### config.mk
export PLATFORM = asap7
export DESIGN_NAME = csr_mtrap_unit
export DESIGN_NICKNAME = d
export VERILOG_FILES = /design/src/rtl/csr_mtrap_unit.sv
export SDC_FILE = /design/constraint.sdc
export NUM_CORES = 1
export LEC_CHECK = 0
export BUFFER_PORTS_ARGS = -buffer_cell BUFx2_ASAP7_75t_R
export CORE_AREA = 1 1 24.3 24.5
export CORNER = BC
export DETAILED_ROUTE_END_ITERATION = 16
export DIE_AREA = 0 0 25.3 25.5
export PLACE_DENSITY = 0.76
export SETUP_SLACK_MARGIN = 20.0
export SLEW_MARGIN = 0
export SYNTH_ARGS = -nofsm -noshare
export SYNTH_HDL_FRONTEND = slang
export SYNTH_SLANG_ARGS = --single-unit
### constraint.sdc
# times in ps, capacitances in fF
create_clock -name clk -period 1245 [get_ports clk]
set_input_delay 373.5 -clock clk [delete_from_list [all_inputs] [get_ports clk]]
set_output_delay 373.5 -clock clk [all_outputs]
set_load 0.5 [all_outputs]
### src/rtl/csr_mtrap_unit.sv
// rtl/csr_mtrap_unit.sv - machine-mode CSR file with trap entry / mret sequencer
// Ports:
//   clk, rst_n                        core clock, asynchronous active-low reset
//   csr_req_i/op_i/addr_i/wdata_i     CSR instruction from execute (op 01 RW, 10 RS, 11 RC, 00 read)
//   csr_rdata_o, csr_illegal_o        combinational old value / illegal-access flag
//   exc_valid_i/cause_i/pc_i/tval_i   synchronous exception from the pipeline
//   mret_i                            mret retiring
//   irq_ok_i, irq_pc_i                interrupt acceptance window and its resume PC
//   irq_ext_i/timer_i/soft_i          level interrupt lines (mirrored in mip)
//   redirect_valid_o/pc_o             registered one-cycle fetch redirect
//   trap_taken_o                      registered; accompanies the redirect on trap entry only
module csr_mtrap_unit #(
   parameter int unsigned     XLEN        = 32,
   parameter logic [XLEN-1:0] HART_ID     = '0,
   parameter logic [25:0]     MISA_EXT    = 26'h000_0100,
   parameter logic [XLEN-1:0] MTVEC_RESET = '0
) (
   input  logic            clk,
   input  logic            rst_n,
   input  logic            csr_req_i,
   input  logic [1:0]      csr_op_i,
   input  logic [11:0]     csr_addr_i,
   input  logic [XLEN-1:0] csr_wdata_i,
   output logic [XLEN-1:0] csr_rdata_o,
   output logic            csr_illegal_o,
   input  logic            exc_valid_i,
   input  logic [4:0]      exc_cause_i,
   input  logic [XLEN-1:0] exc_pc_i,
   input  logic [XLEN-1:0] exc_tval_i,
   input  logic            mret_i,
   input  logic            irq_ok_i,
   input  logic [XLEN-1:0] irq_pc_i,
   input  logic            irq_ext_i,
   input  logic            irq_timer_i,
   input  logic            irq_soft_i,
   output logic            redirect_valid_o,
   output logic [XLEN-1:0] redirect_pc_o,
   output logic            trap_taken_o
);

   typedef enum logic {S_RUN, S_FLUSH} state_t;

   // mtvec mode 1x is reserved; it collapses to direct mode
   function automatic logic [XLEN-1:0] f_mtvec_legal(input logic [XLEN-1:0] v);
      return {v[XLEN-1:2], 1'b0, v[0] & ~v[1]};
   endfunction

   localparam logic [1:0]      MXL             = (XLEN == 64) ? 2'd2 : 2'd1;
   localparam logic [XLEN-1:0] MTVEC_RST_LEGAL = f_mtvec_legal(MTVEC_RESET);

   state_t            r_state, w_state_next;
   logic              r_mstatus_mie, r_mstatus_mpie;
   logic [2:0]        r_mie;               // {MEIE, MTIE, MSIE}
   logic [XLEN-1:0]   r_mtvec, r_mscratch, r_mepc, r_mcause, r_mtval;
   logic [63:0]       r_mcycle;
   logic              r_redirect_valid, r_trap_taken;
   logic [XLEN-1:0]   r_redirect_pc;

   logic [XLEN-1:0]   w_mstatus, w_mip, w_mie_rd, w_rdata, w_wval;
   logic [XLEN-1:0]   w_mtvec_base, w_irq_target;
   logic [2:0]        w_pend;              // {MEI, MTI, MSI} pending and enabled
   logic [4:0]        w_irq_code;
   logic              w_hit, w_illegal;
   logic              w_take_exc, w_take_irq, w_take_mret, w_do_write;
   logic              w_wr_mcycle, w_wr_mcycleh;

   // MPP is hardwired to machine mode
   assign w_mstatus = XLEN'({2'b11, 3'b000, r_mstatus_mpie, 3'b000, r_mstatus_mie, 3'b000});
   assign w_mip     = XLEN'({irq_ext_i, 3'b000, irq_timer_i, 3'b000, irq_soft_i, 3'b000});
   assign w_mie_rd  = XLEN'({r_mie[2], 3'b000, r_mie[1], 3'b000, r_mie[0], 3'b000});
   assign w_pend    = {irq_ext_i & r_mie[2], irq_timer_i & r_mie[1], irq_soft_i & r_mie[0]};

   // MEI > MSI > MTI
   assign w_irq_code   = w_pend[2] ? 5'd11 : (w_pend[0] ? 5'd3 : 5'd7);
   assign w_mtvec_base = {r_mtvec[XLEN-1:2], 2'b00};
   assign w_irq_target = r_mtvec[0] ? (w_mtvec_base + XLEN'({w_irq_code, 2'b00})) : w_mtvec_base;

   always_comb begin
      w_hit   = 1'b1;
      w_rdata = '0;
      case (csr_addr_i)
         12'h300: w_rdata = w_mstatus;
         12'h301: w_rdata = {MXL, {(XLEN-28){1'b0}}, MISA_EXT};
         12'h304: w_rdata = w_mie_rd;
         12'h305: w_rdata = r_mtvec;
         12'h340: w_rdata = r_mscratch;
         12'h341: w_rdata = r_mepc;
         12'h342: w_rdata = r_mcause;
         12'h343: w_rdata = r_mtval;
         12'h344: w_rdata = w_mip;
         12'hB00: w_rdata = r_mcycle[XLEN-1:0];
         12'hB80: begin
            if (XLEN == 32) w_rdata = XLEN'(r_mcycle[63:32]);
            else            w_hit   = 1'b0;
         end
         12'hF11, 12'hF12, 12'hF13: w_rdata = '0;
         12'hF14: w_rdata = HART_ID;
         default: w_hit = 1'b0;
      endcase
   end

   assign w_illegal     = !w_hit || ((csr_addr_i[11:10] == 2'b11) && (csr_op_i != 2'b00));
   assign csr_rdata_o   = w_rdata;
   assign csr_illegal_o = w_illegal;

   always_comb begin
      case (csr_op_i)
         2'b01:   w_wval = csr_wdata_i;
         2'b10:   w_wval = w_rdata | csr_wdata_i;
         2'b11:   w_wval = w_rdata & ~csr_wdata_i;
         default: w_wval = w_rdata;
      endcase
   end

   always_comb begin
      w_state_next = r_state;
      w_take_exc   = 1'b0;
      w_take_irq   = 1'b0;
      w_take_mret  = 1'b0;
      w_do_write   = 1'b0;
      case (r_state)
         S_RUN: begin
            if (exc_valid_i)                                w_take_exc  = 1'b1;
            else if (r_mstatus_mie && irq_ok_i && |w_pend)  w_take_irq  = 1'b1;
            else if (mret_i)                                w_take_mret = 1'b1;
            else if (csr_req_i && csr_op_i != 2'b00 && !w_illegal) w_do_write = 1'b1;
            if (w_take_exc || w_take_irq || w_take_mret)    w_state_next = S_FLUSH;
         end
         default: w_state_next = S_RUN;
      endcase
   end

   assign w_wr_mcycle  = w_do_write && (csr_addr_i == 12'hB00);
   assign w_wr_mcycleh = w_do_write && (csr_addr_i == 12'hB80);

   always_ff @(posedge clk or negedge rst_n) begin
      if (!rst_n) r_state <= S_RUN;
      else        r_state <= w_state_next;
   end

   // A software write to either half freezes the whole counter for that cycle
   always_ff @(posedge clk or negedge rst_n) begin
      if (!rst_n)            r_mcycle <= '0;
      else if (w_wr_mcycle)  r_mcycle[XLEN-1:0] <= w_wval;
      else if (w_wr_mcycleh) r_mcycle[63:32] <= w_wval[31:0];
      else                   r_mcycle <= r_mcycle + 64'd1;
   end

   always_ff @(posedge clk or negedge rst_n) begin
      if (!rst_n) begin
         r_mstatus_mie    <= 1'b0;
         r_mstatus_mpie   <= 1'b0;
         r_mie            <= '0;
         r_mtvec          <= MTVEC_RST_LEGAL;
         r_mscratch       <= '0;
         r_mepc           <= '0;
         r_mcause         <= '0;
         r_mtval          <= '0;
         r_redirect_valid <= 1'b0;
         r_trap_taken     <= 1'b0;
         r_redirect_pc    <= '0;
      end else begin
         r_redirect_valid <= w_take_exc | w_take_irq | w_take_mret;
         r_trap_taken     <= w_take_exc | w_take_irq;
         if (w_take_exc) begin
            r_mepc         <= {exc_pc_i[XLEN-1:1], 1'b0};
            r_mcause       <= XLEN'(exc_cause_i);
            r_mtval        <= exc_tval_i;
            r_mstatus_mpie <= r_mstatus_mie;
            r_mstatus_mie  <= 1'b0;
            r_redirect_pc  <= w_mtvec_base;
         end else if (w_take_irq) begin
            r_mepc         <= irq_pc_i;
            r_mcause       <= {1'b1, (XLEN-1)'(w_irq_code)};
            r_mtval        <= '0;
            r_mstatus_mpie <= r_mstatus_mie;
            r_mstatus_mie  <= 1'b0;
            r_redirect_pc  <= w_irq_target;
         end else if (w_take_mret) begin
            r_mstatus_mie  <= r_mstatus_mpie;
            r_mstatus_mpie <= 1'b1;
            r_redirect_pc  <= r_mepc;
         end else if (w_do_write) begin
            case (csr_addr_i)
               12'h300: begin
                  r_mstatus_mie  <= w_wval[3];
                  r_mstatus_mpie <= w_wval[7];
               end
               12'h304: r_mie      <= {w_wval[11], w_wval[7], w_wval[3]};
               12'h305: r_mtvec    <= f_mtvec_legal(w_wval);
               12'h340: r_mscratch <= w_wval;
               12'h341: r_mepc     <= {w_wval[XLEN-1:2], 2'b00};
               12'h342: r_mcause   <= w_wval;
               12'h343: r_mtval    <= w_wval;
               default: ;
            endcase
         end
      end
   end

   assign redirect_valid_o = r_redirect_valid;
   assign redirect_pc_o    = r_redirect_pc;
   assign trap_taken_o     = r_trap_taken;

endmodule

==> flow_summary.toml, run 1 <==
[sta]
rsz0062_at_grt = "false"
setup_viol = 0
max_slew_margin_pct = 23.4
slew_viol_final = 0
tightestPinTransition_ps = 245
fin_crit_sh_pct = 89.7
fin_crit_ps = 1117
fin_setup_tns_ps = 0
max_freq_mhz = 895
clock_skew_ps = 8.12
hold_viol = 0

[floorplanning]
rows = 86
die_h_um = 25.5
die-area_um2 = 645
pin_count = 223
core_um2 = 540
die_x_um = 25.3
start_util_pct = 54.6

[synthesis]
synth-main-ff-cell = "DFFASRHQNx1"
synth-seq-area-share_pct = 33.6
synth_area_per_cell_um2 = 0.130
synth_area_um2 = 295
syn_inst = 2276
synth.distinct_cells = 43
yosysWarningCount = 1
ys_seq_elements = 262
async_flop_share_pct = 100

[placed_design]
dp_hpwl_um = 7180
gp_congestion = 0.651
io_buffers = 221
dp_cells = 2755

[clock_tree]
clock_latency_ps = 70
path_clk_slew_ps = 14
cts_tree = "built"
cts_root_buf = "BUFx8"
cts_sinks = 262
cts_inserted_buffers = 16
clock_path_buffers = 3
htreeDepth = 1
postCtsHoldBufs = 0
post-cts-setup-buffers = 0
cts_resized = 0

[global_routing]
grt_max_degree = 118
gr-total-overflow = 0
grt_pass1_wl_um = 14200
grt_pass1_vias = 22782
track_usage_pct = 17.9

[critical_path]
cp_max_fo = 49
r2r-end = "redirect_pc_o[23]"
crit_start = "csr_addr_i[7]"
r2r_setup_slack_ps = 652
startpoint_type = "input pin"
crit_type = "input pin to primary output"
rr_worst_depth = 11
critPathCaptureType = "primary output"
crit_required_ps = 872
timing.rr.start = "redirect_valid_o"
arrival_ps = 744
critPathCapture = "csr_rdata_o[7]"

[cells_and_area]
final_cell_count_no_fill = 2783
mostFrequentLayoutCells = "DFFASRHQNx1, TIEHIx1, BUFx2"
antenna_cells = 0
area_growth_syn_to_layout_pct = 9.02
drive_gt1_share_pct = 29.0
layout.nets = 2758

[detailed_routing]
drt-initial-drc-count = 1066
wl_um = 10000
antenna_left = 0
num_vias = 27514
dr.pass1.iters = 4
avgRoutedWirePerCell_um = 3.60
drc = 0
vias_per_cell = 9.89

[pwr]
powerDensity_mw_per_mm2 = 2300
power.leakage_nw = 177
peakVddDrop_v = 0.00142

[min_path]
hp-class = "register to register"
worstHoldPathCells = 1

[outcome]
outcome = "finished, final reports clean"

[flow_run]
cap_violations = 0
## power breakdown
group	switching, mW	leakage [nW]	internal (mW)
logic	0.107	142	0.0795
registers	0.0355	29.0	0.265
clock network	0.122	5.99	0.131
total	0.265	177	0.476
## critical path, cell delays in order
cell and delay (ps):
BUFx2 34, INVx1 57, AND5x1 88, BUFx3 56
OAI21x1 20, OA21x2 17, OA211x2 28, OAI21x1 9
BUFx2 20
## state kept, by name, indices dropped and copies added, names as in the netlist
name              count
r_mcause             32
r_mcycle             64
r_mepc               32
r_mie                 3
r_mscratch           32
r_mstatus_mie         1
r_mstatus_mpie        1
r_mtval              32
r_mtvec              31
redirect_pc_o        32
redirect_valid_o      1
trap_taken_o          1
## per-stage QoR
| step | cell area [µm²] | hold slack, ps | utilization (%) | worst slack, ps | power [mW] |
|---|---|---|---|---|---|
| floorplan | 307 | 37.2 | - | 279 | 0.427 |
| global placement | 315 | 38.8 | 58.4 | 150 | 0.484 |
| detailed placement | 316 | 38.8 | 58.4 | 149 | 0.487 |
| CTS | 322 | 39.0 | 59.6 | 147 | 0.733 |
| global route | 322 | 39.8 | 59.6 | 131 | 0.753 |
| finish | 322 | 39.0 | 59.6 | 128 | 0.740 |
## cell usage after synthesis, types with 25 or more instances
library cell	instances	area, µm²
AND4x1	25	2.55
AOI21x1	77	8.98
NAND2x1	163	14.3
OAI21x1	33	3.85
AO21x1	179	15.7
OR5x1	38	4.43
OA211x2	79	9.21
NOR2x1	63	5.51
INVx1	220	9.62
DFFASRHQNx1	262	99.3
OR4x1	81	8.27
OR2x2	58	5.07
BUFx2	185	13.5
AO32x1	50	5.83
OA21x2	168	17.1
OAI22x1	27	3.94
AOI22x1	57	8.31
AND3x1	100	8.75
OR3x1	121	10.6
AO221x1	33	4.81
XNOR2x2	26	4.17
AND2x2	60	5.25
## logic make-up (layout without fill, tap and decap cells)
logic type / after synthesis / in the layout / synth area share [%]
xor+xnor: 45 / 45 / 2.44
flops: 262 / 262 / 33.6
fa+ha+maj: 1 / 1 / 0.0691
buf+inv: 419 / 493 / 8.28
simple gates: 742 / 742 / 23.3
other cells: 1 / 262 / 0.0148
compound gates: 806 / 806 / 32.2
## cell type report
type,count,area (µm²)
Sequential cell,262,99.3
Timing Repair Buffer,245,18.6
Tap cell,172,5.02
Clock buffer,22,5.74
Inverter,220,9.62
Fill cell,2897,218
Tie cell,262,11.5
Multi-Input combinational cell,1594,172
Clock inverter,6,0.481
## how the worst min path moves through the flow
| stage | slack, ps | from | end |
|---|---|---|---|
| floorplan | 37 | r_mtval[30] | r_mtval[30] |
| global placement | 39 | r_mtval[3] | r_mtval[3] |
| detailed placement | 39 | r_mepc[3] | r_mepc[3] |
| CTS | 39 | r_mepc[3] | r_mepc[3] |
| global route | 40 | redirect_pc_o[18] | redirect_pc_o[18] |
| finish | 39 | r_mepc[3] | r_mepc[3] |
## per-layer routing
layer	vias up	global-route usage [%]	wire length, µm
M1	8782	-	-
M2	14741	41.2	2920
M3	3552	35.4	4660
M4	429	7.08	2020
M5	10	4.18	396
M6	0	0.0580	6
M7	-	0.0348	0
No activity file was read; power rests on OpenSTA's default activity.
==> inputs of run 2 (changes only) <==
Settings changed: ABC_AREA set to 1, CELL_PAD_IN_SITES_DETAIL_PLACEMENT set to 1, CELL_PAD_IN_SITES_GLOBAL_PLACEMENT set to 2, CORE_AREA 1 1 24.3 24.5 to 1 1 29.1 29.3, DIE_AREA 0 0 25.3 25.5 to 0 0 30.1 30.3, PLACE_DENSITY 0.76 to unset, PLACE_DENSITY_LB_ADDON set to 0.1.
==> flow_summary.toml, run 2 <==
[outcome]
outcome = "finished, final reports clean"

[sta]
fin_crit_sh_pct = 89.6
fin_crit_ps = 1116
hold_viol = 0
rsz0062_at_grt = "false"
setup_viol = 0
tightestPinTransition_ps = 255
slew_viol_final = 0
max_slew_margin_pct = 20.3
clock_skew_ps = 7.68
max_freq_mhz = 896
fin_setup_tns_ps = 0

[synthesis]
synth_area_um2 = 336
netlist_top_cells_count = "NOR2x1, NAND2x1, INVx1, DFFASRHQNx1, OAI21x1"
ys_seq_elements = 262
yosysMostFrequentCell = "NOR2x1"
yosysWarningCount = 1
ys_top_cells_by_area = "DFFASRHQNx1, NOR2x1, NAND2x1"
async_flop_share_pct = 100
synth-main-ff-cell = "DFFASRHQNx1"
synth_top_area_share_pct = 29.5
synth-seq-area-share_pct = 29.5
synth.distinct_cells = 40
syn_inst = 2756
synth_top_cell_by_area = "DFFASRHQNx1"
synth_area_per_cell_um2 = 0.122

[placed_design]
dp_hpwl_um = 8850
gp_congestion = 0.642
io_buffers = 221
dp_cells = 3368

[clock_tree]
cts_root_buf = "BUFx8"
path_clk_slew_ps = 15
post-cts-setup-buffers = 0
htreeDepth = 1
cts_sinks = 262
cts_resized = 0
clock_latency_ps = 71
postCtsHoldBufs = 0
clock_path_buffers = 3
cts_inserted_buffers = 18
cts_tree = "built"

[cells_and_area]
drive_gt1_share_pct = 16.4
layout.nets = 3284
largest_reg_flops = 64
largest_register = "r_mcycle"
antenna_cells = 0
final_cell_count_no_fill = 3399
area_growth_syn_to_layout_pct = 9.72
layout_commonest_cell = "NOR2x1"
mostFrequentLayoutCells = "NOR2x1, NAND2x1, INVx1"
fill_cells = 5576

[critical_path]
cp_max_fo = 25
startpoint_type = "input pin"
crit_required_ps = 872
cp_slowest_cell = "INVx1"
critPathCaptureType = "primary output"
critPathMaxStageDelay_ps = 82
crit_type = "input pin to primary output"
critPathBufInv = 4
cpLargestDelayFamily = "buffers and inverters"
arrival_ps = 742
crit_chain = "BUFx2 -> NOR2x1 -> INVx1 -> NOR2x1 -> NAND2x1 -> INVx1 -> AO32x1 -> OR4x1 -> BUFx2"

[detailed_routing]
antenna_left = 0
m4WireLength_um = 1430
num_vias = 27733
avgRoutedWirePerCell_um = 3.42
wl_um = 11600
vias_per_cell = 8.16
wl_m3_um = 5280
dr.pass1.iters = 4
topRoutingLayerUsed = "M5"
drc = 0
drt-initial-drc-count = 517
wl_m2_um = 4630

[pwr]
powerDensity_mw_per_mm2 = 2560
power.leakage_nw = 208
peakVddDrop_v = 0.00112

[global_routing]
track_usage_pct = 14.9
grt_max_degree = 103
grt_pass1_vias = 24415
grt_pass1_wl_um = 16200
gr-total-overflow = 0

[floorplanning]
die_h_um = 30.3
pin_count = 223
die-area_um2 = 912
start_util_pct = 42.7
die_x_um = 30.1
core_um2 = 787
rows = 104

[min_path]
hp-class = "register to register"

[flow_run]
cap_violations = 0
## run 2: changes by cell type after synthesis, sizes merged, moves of 38 or more
cell and delta:
OA211 -73, INV +139, NAND3 +112, OAI21 +179
OR4 -56, OR2 -51, AOI21 +65, OA21 -131
NAND2 +205, NOR2 +351, AND2 +39, XOR2 +38
OR3 -108, BUF -40
## run 2: final timing paths
kind / slack [ps] / start / endpoint / depth (start not counted)
worst max-delay path: 129 / csr_addr_i[2] / csr_rdata_o[31] / 9
worst min register to register: 40 / redirect_pc_o[4] / redirect_pc_o[4] / 1
worst min-delay path: 40 / redirect_pc_o[4] / redirect_pc_o[4] / 1
max in group asynchronous: 662 / rst_n / r_mcycle[1] / 3
worst max register to register: 694 / r_mie[2] / r_mstatus_mpie / 14
min in group asynchronous: 323 / rst_n / redirect_pc_o[25] / 1
## run 2: worst reg2reg max path, stage delays in order (launching register included)
cell,delay [ps]
DFFASRHQNx1,57
INVx1,12
NAND2x1,20
NAND2x1,16
AO21x1,24
NAND2x1,22
NAND2x1,16
NAND2x2,49
INVx1,76
NOR2x1,17
BUFx3,40
INVx1,115
AOI21x1,50
AOI21x1,14
OAI21x1,7
## run 2: metal layers
metal / track usage [%] / vias up
M7: 0 / -
M2: 37.9 / 15933
M1: - / 9531
M3: 28.3 / 2038
M4: 4.51 / 231
M5: 2.16 / 0
M6: 0 / 0
## run 2: cells by family (layout without fill, tap and decap cells)
kind of cell | after synthesis | count (layout) | share of synthesized area, %
AO/OA/AOI/OAI | 754 | 754 | 25.5
XOR/XNOR | 58 | 58 | 2.77
adder cells (fa/ha/maj) | 2 | 2 | 0.0997
buffers and inverters | 518 | 639 | 8.45
flip-flops | 262 | 262 | 29.5
other | 1 | 262 | 0.0130
AND/OR/NAND/NOR | 1161 | 1161 | 33.6
## run 2: where the power goes
part / switching [mW] / internal, mW / total, mW
logic: 0.201 / 0.112 / 0.313
clock network: 0.130 / 0.150 / 0.280
registers: 0.0274 / 0.325 / 0.353
total: 0.358 / 0.587 / 0.945
## run 2: metrics by stage
stage / area (µm²) / setup slack (ps) / power (mW) / utilization [%] / hold slack [ps]
6_report: 369 / 129 / 0.945 / 46.9 / 39.8
5_1_grt: 369 / 126 / 0.972 / 46.9 / 40.3
4_1_cts: 369 / 143 / 0.944 / 46.9 / 39.8
3_5_place_dp: 362 / 144 / 0.667 / 46.0 / 39.6
3_3_place_gp: 362 / 146 / 0.663 / 46.0 / 38.4
2_1_floorplan: 348 / 289 / 0.589 / - / 36.8
## run 2: cell type report
| type | count | area (µm²) | share of cell area, % |
|---|---|---|---|
| sequential | 262 | 99.3 | 26.9 |
| multi-input combinational | 1975 | 209 | 56.6 |
| timing repair buffer | 249 | 18.7 | 5.06 |
| clock inverter | 5 | 0.539 | 0.146 |
| inverter | 359 | 15.8 | 4.28 |
| tie | 262 | 11.5 | 3.11 |
| tap | 261 | 7.61 | 2.06 |
| clock buffer | 26 | 6.59 | 1.79 |
==> inputs of run 3 (changes only) <==
Settings changed: CORE_AREA 1 1 29.1 29.3 to 1 1 40.7 21.1, DIE_AREA 0 0 30.1 30.3 to 0 0 41.7 22.1.
==> flow_summary.toml, run 3 (synthesis gave the netlist of run 2 again) <==
[detailed_routing]
antenna_left = 0
avgRoutedWirePerCell_um = 3.58
drc = 0
wl_um = 11900
num_vias = 28204
vias_per_cell = 8.48
dr.pass1.iters = 5
drt-initial-drc-count = 502

[clock_tree]
cts_tree = "built"
cts_root_buf = "BUFx8"
cts_resized = 0
clock_path_buffers = 3
cts_sinks = 262
post-cts-setup-buffers = 0
path_clk_slew_ps = 15
htreeDepth = 1
postCtsHoldBufs = 0
clock_latency_ps = 71
cts_inserted_buffers = 15

[cells_and_area]
area_growth_syn_to_layout_pct = 8.85
antenna_cells = 0
stdcell_area_um2 = 366
largest_register = "r_mcycle"
drive_gt1_share_pct = 16.4
layout_commonest_cell = "NOR2x1"
largest_reg_flops = 64
mostFrequentLayoutCells = "NOR2x1, NAND2x1, INVx1"
fill_cells = 5463
final_cell_count_no_fill = 3324
multi_input_area_um2 = 209
layout.nets = 3289
regArea_um2 = 99.3

[pwr]
swShare_pct = 38.9
peakVddDrop_v = 0.00133
p_sw_mw = 0.350
p_int_mw = 0.549
power.total_mw = 0.899
power_frac_comb_pct = 35.1
pwr-share-clk_pct = 25.8
powerDensity_mw_per_mm2 = 2460
power.leakage_nw = 208
seq_power_share_pct = 39.1

[sta]
max_slew_margin_pct = -4.74
clock_skew_ps = 9.37
fin_crit_ps = 1113
max_freq_mhz = 899
fin_setup_tns_ps = 0
fin_crit_sh_pct = 89.4
hold_viol = 0
slew_viol_final = 24
tightestPinTransition_ps = 335
rsz0062_at_grt = "false"
setup_viol = 0

[floorplanning]
pin_count = 223
die_h_um = 22.1
die-area_um2 = 922
rows = 74
die_x_um = 41.7
core_um2 = 792
start_util_pct = 42.5

[outcome]
outcome = "finished with violations"
failed_checks = "slew limit"

[critical_path]
crit_type = "input pin to primary output"
startpoint_type = "input pin"
cp_slowest_cell = "INVx1"
arrival_ps = 739
cp_max_fo = 25
crit_required_ps = 872
critPathCaptureType = "primary output"
critPathMaxStageDelay_ps = 68
crit_start = "csr_addr_i[2]"
crit_chain = "BUFx2 -> NOR2x1 -> INVx1 -> NOR2x1 -> NAND2x1 -> INVx1 -> AO32x1 -> OR4x1 -> BUFx2"
timing.rr.start = "r_mie[2]"

[global_routing]
grt_pass1_wl_um = 16700
gr-total-overflow = 0
grt_max_degree = 92
grt_pass1_vias = 25238
track_usage_pct = 15.2

[placed_design]
dp_hpwl_um = 9030
dp_cells = 3300
io_buffers = 221
gp_congestion = 0.639
post_dp_cell_area_um2 = 361

[min_path]
hp-class = "register to register"
hp-start = "redirect_pc_o[31]"

[flow_run]
cap_violations = 0
## run 3: final timing paths
path / to / slack [ps] / cells past startpoint
max: csr_rdata_o[21] / 132 / 9
min: redirect_pc_o[31] / 38 / 1
max reg2reg: r_mtval[2] / 748 / 13
min reg2reg: redirect_pc_o[31] / 38 / 1
max in group asynchronous: r_mcycle[36] / 757 / 2
min in group asynchronous: r_mepc[24] / 317 / 1
## run 3: power by group through the flow
stage	sequential [mW]	clock, mW	combinational (mW)
global placement	0.358	0	0.307
floorplan	0.353	0	0.236
finish	0.352	0.232	0.316
detailed placement	0.358	0	0.310
CTS	0.352	0.232	0.311
global route	0.354	0.241	0.329
## run 3: through the flow
stage | hold slack [ps] | setup slack, ps | utilization (%)
global route | 39.5 | 133 | 46.2
detailed placement | 38.8 | 149 | 45.5
finish | 38.5 | 132 | 46.2
global placement | 38.8 | 152 | 45.5
CTS | 39.0 | 150 | 46.2
floorplan | 36.8 | 289 | -
## run 3: final cells by class
type	count	area share [%]
Clock inverter	3	0.0637
Sequential cell	262	27.1
Inverter	359	4.31
Timing Repair Buffer	257	5.43
Tie cell	262	3.13
Tap cell	186	1.48
Multi-Input combinational cell	1975	57.1
Clock buffer	20	1.35
## run 3: routing by layer
layer	routed length, µm	vias to the layer above	GRT usage [%]
M1	-	9536	-
M2	4700	16334	37.7
M3	5530	2056	30.1
M4	1430	274	4.38
M5	237	2	1.71
M6	0	2	0
M7	0	-	0
## run 3: worst max-delay path, delay by kind of cell
kind | cells | cell delay (ps)
buffers and inverters | 4 | 147
AND/OR/NAND/NOR | 4 | 130
AO/OA/AOI/OAI | 1 | 54
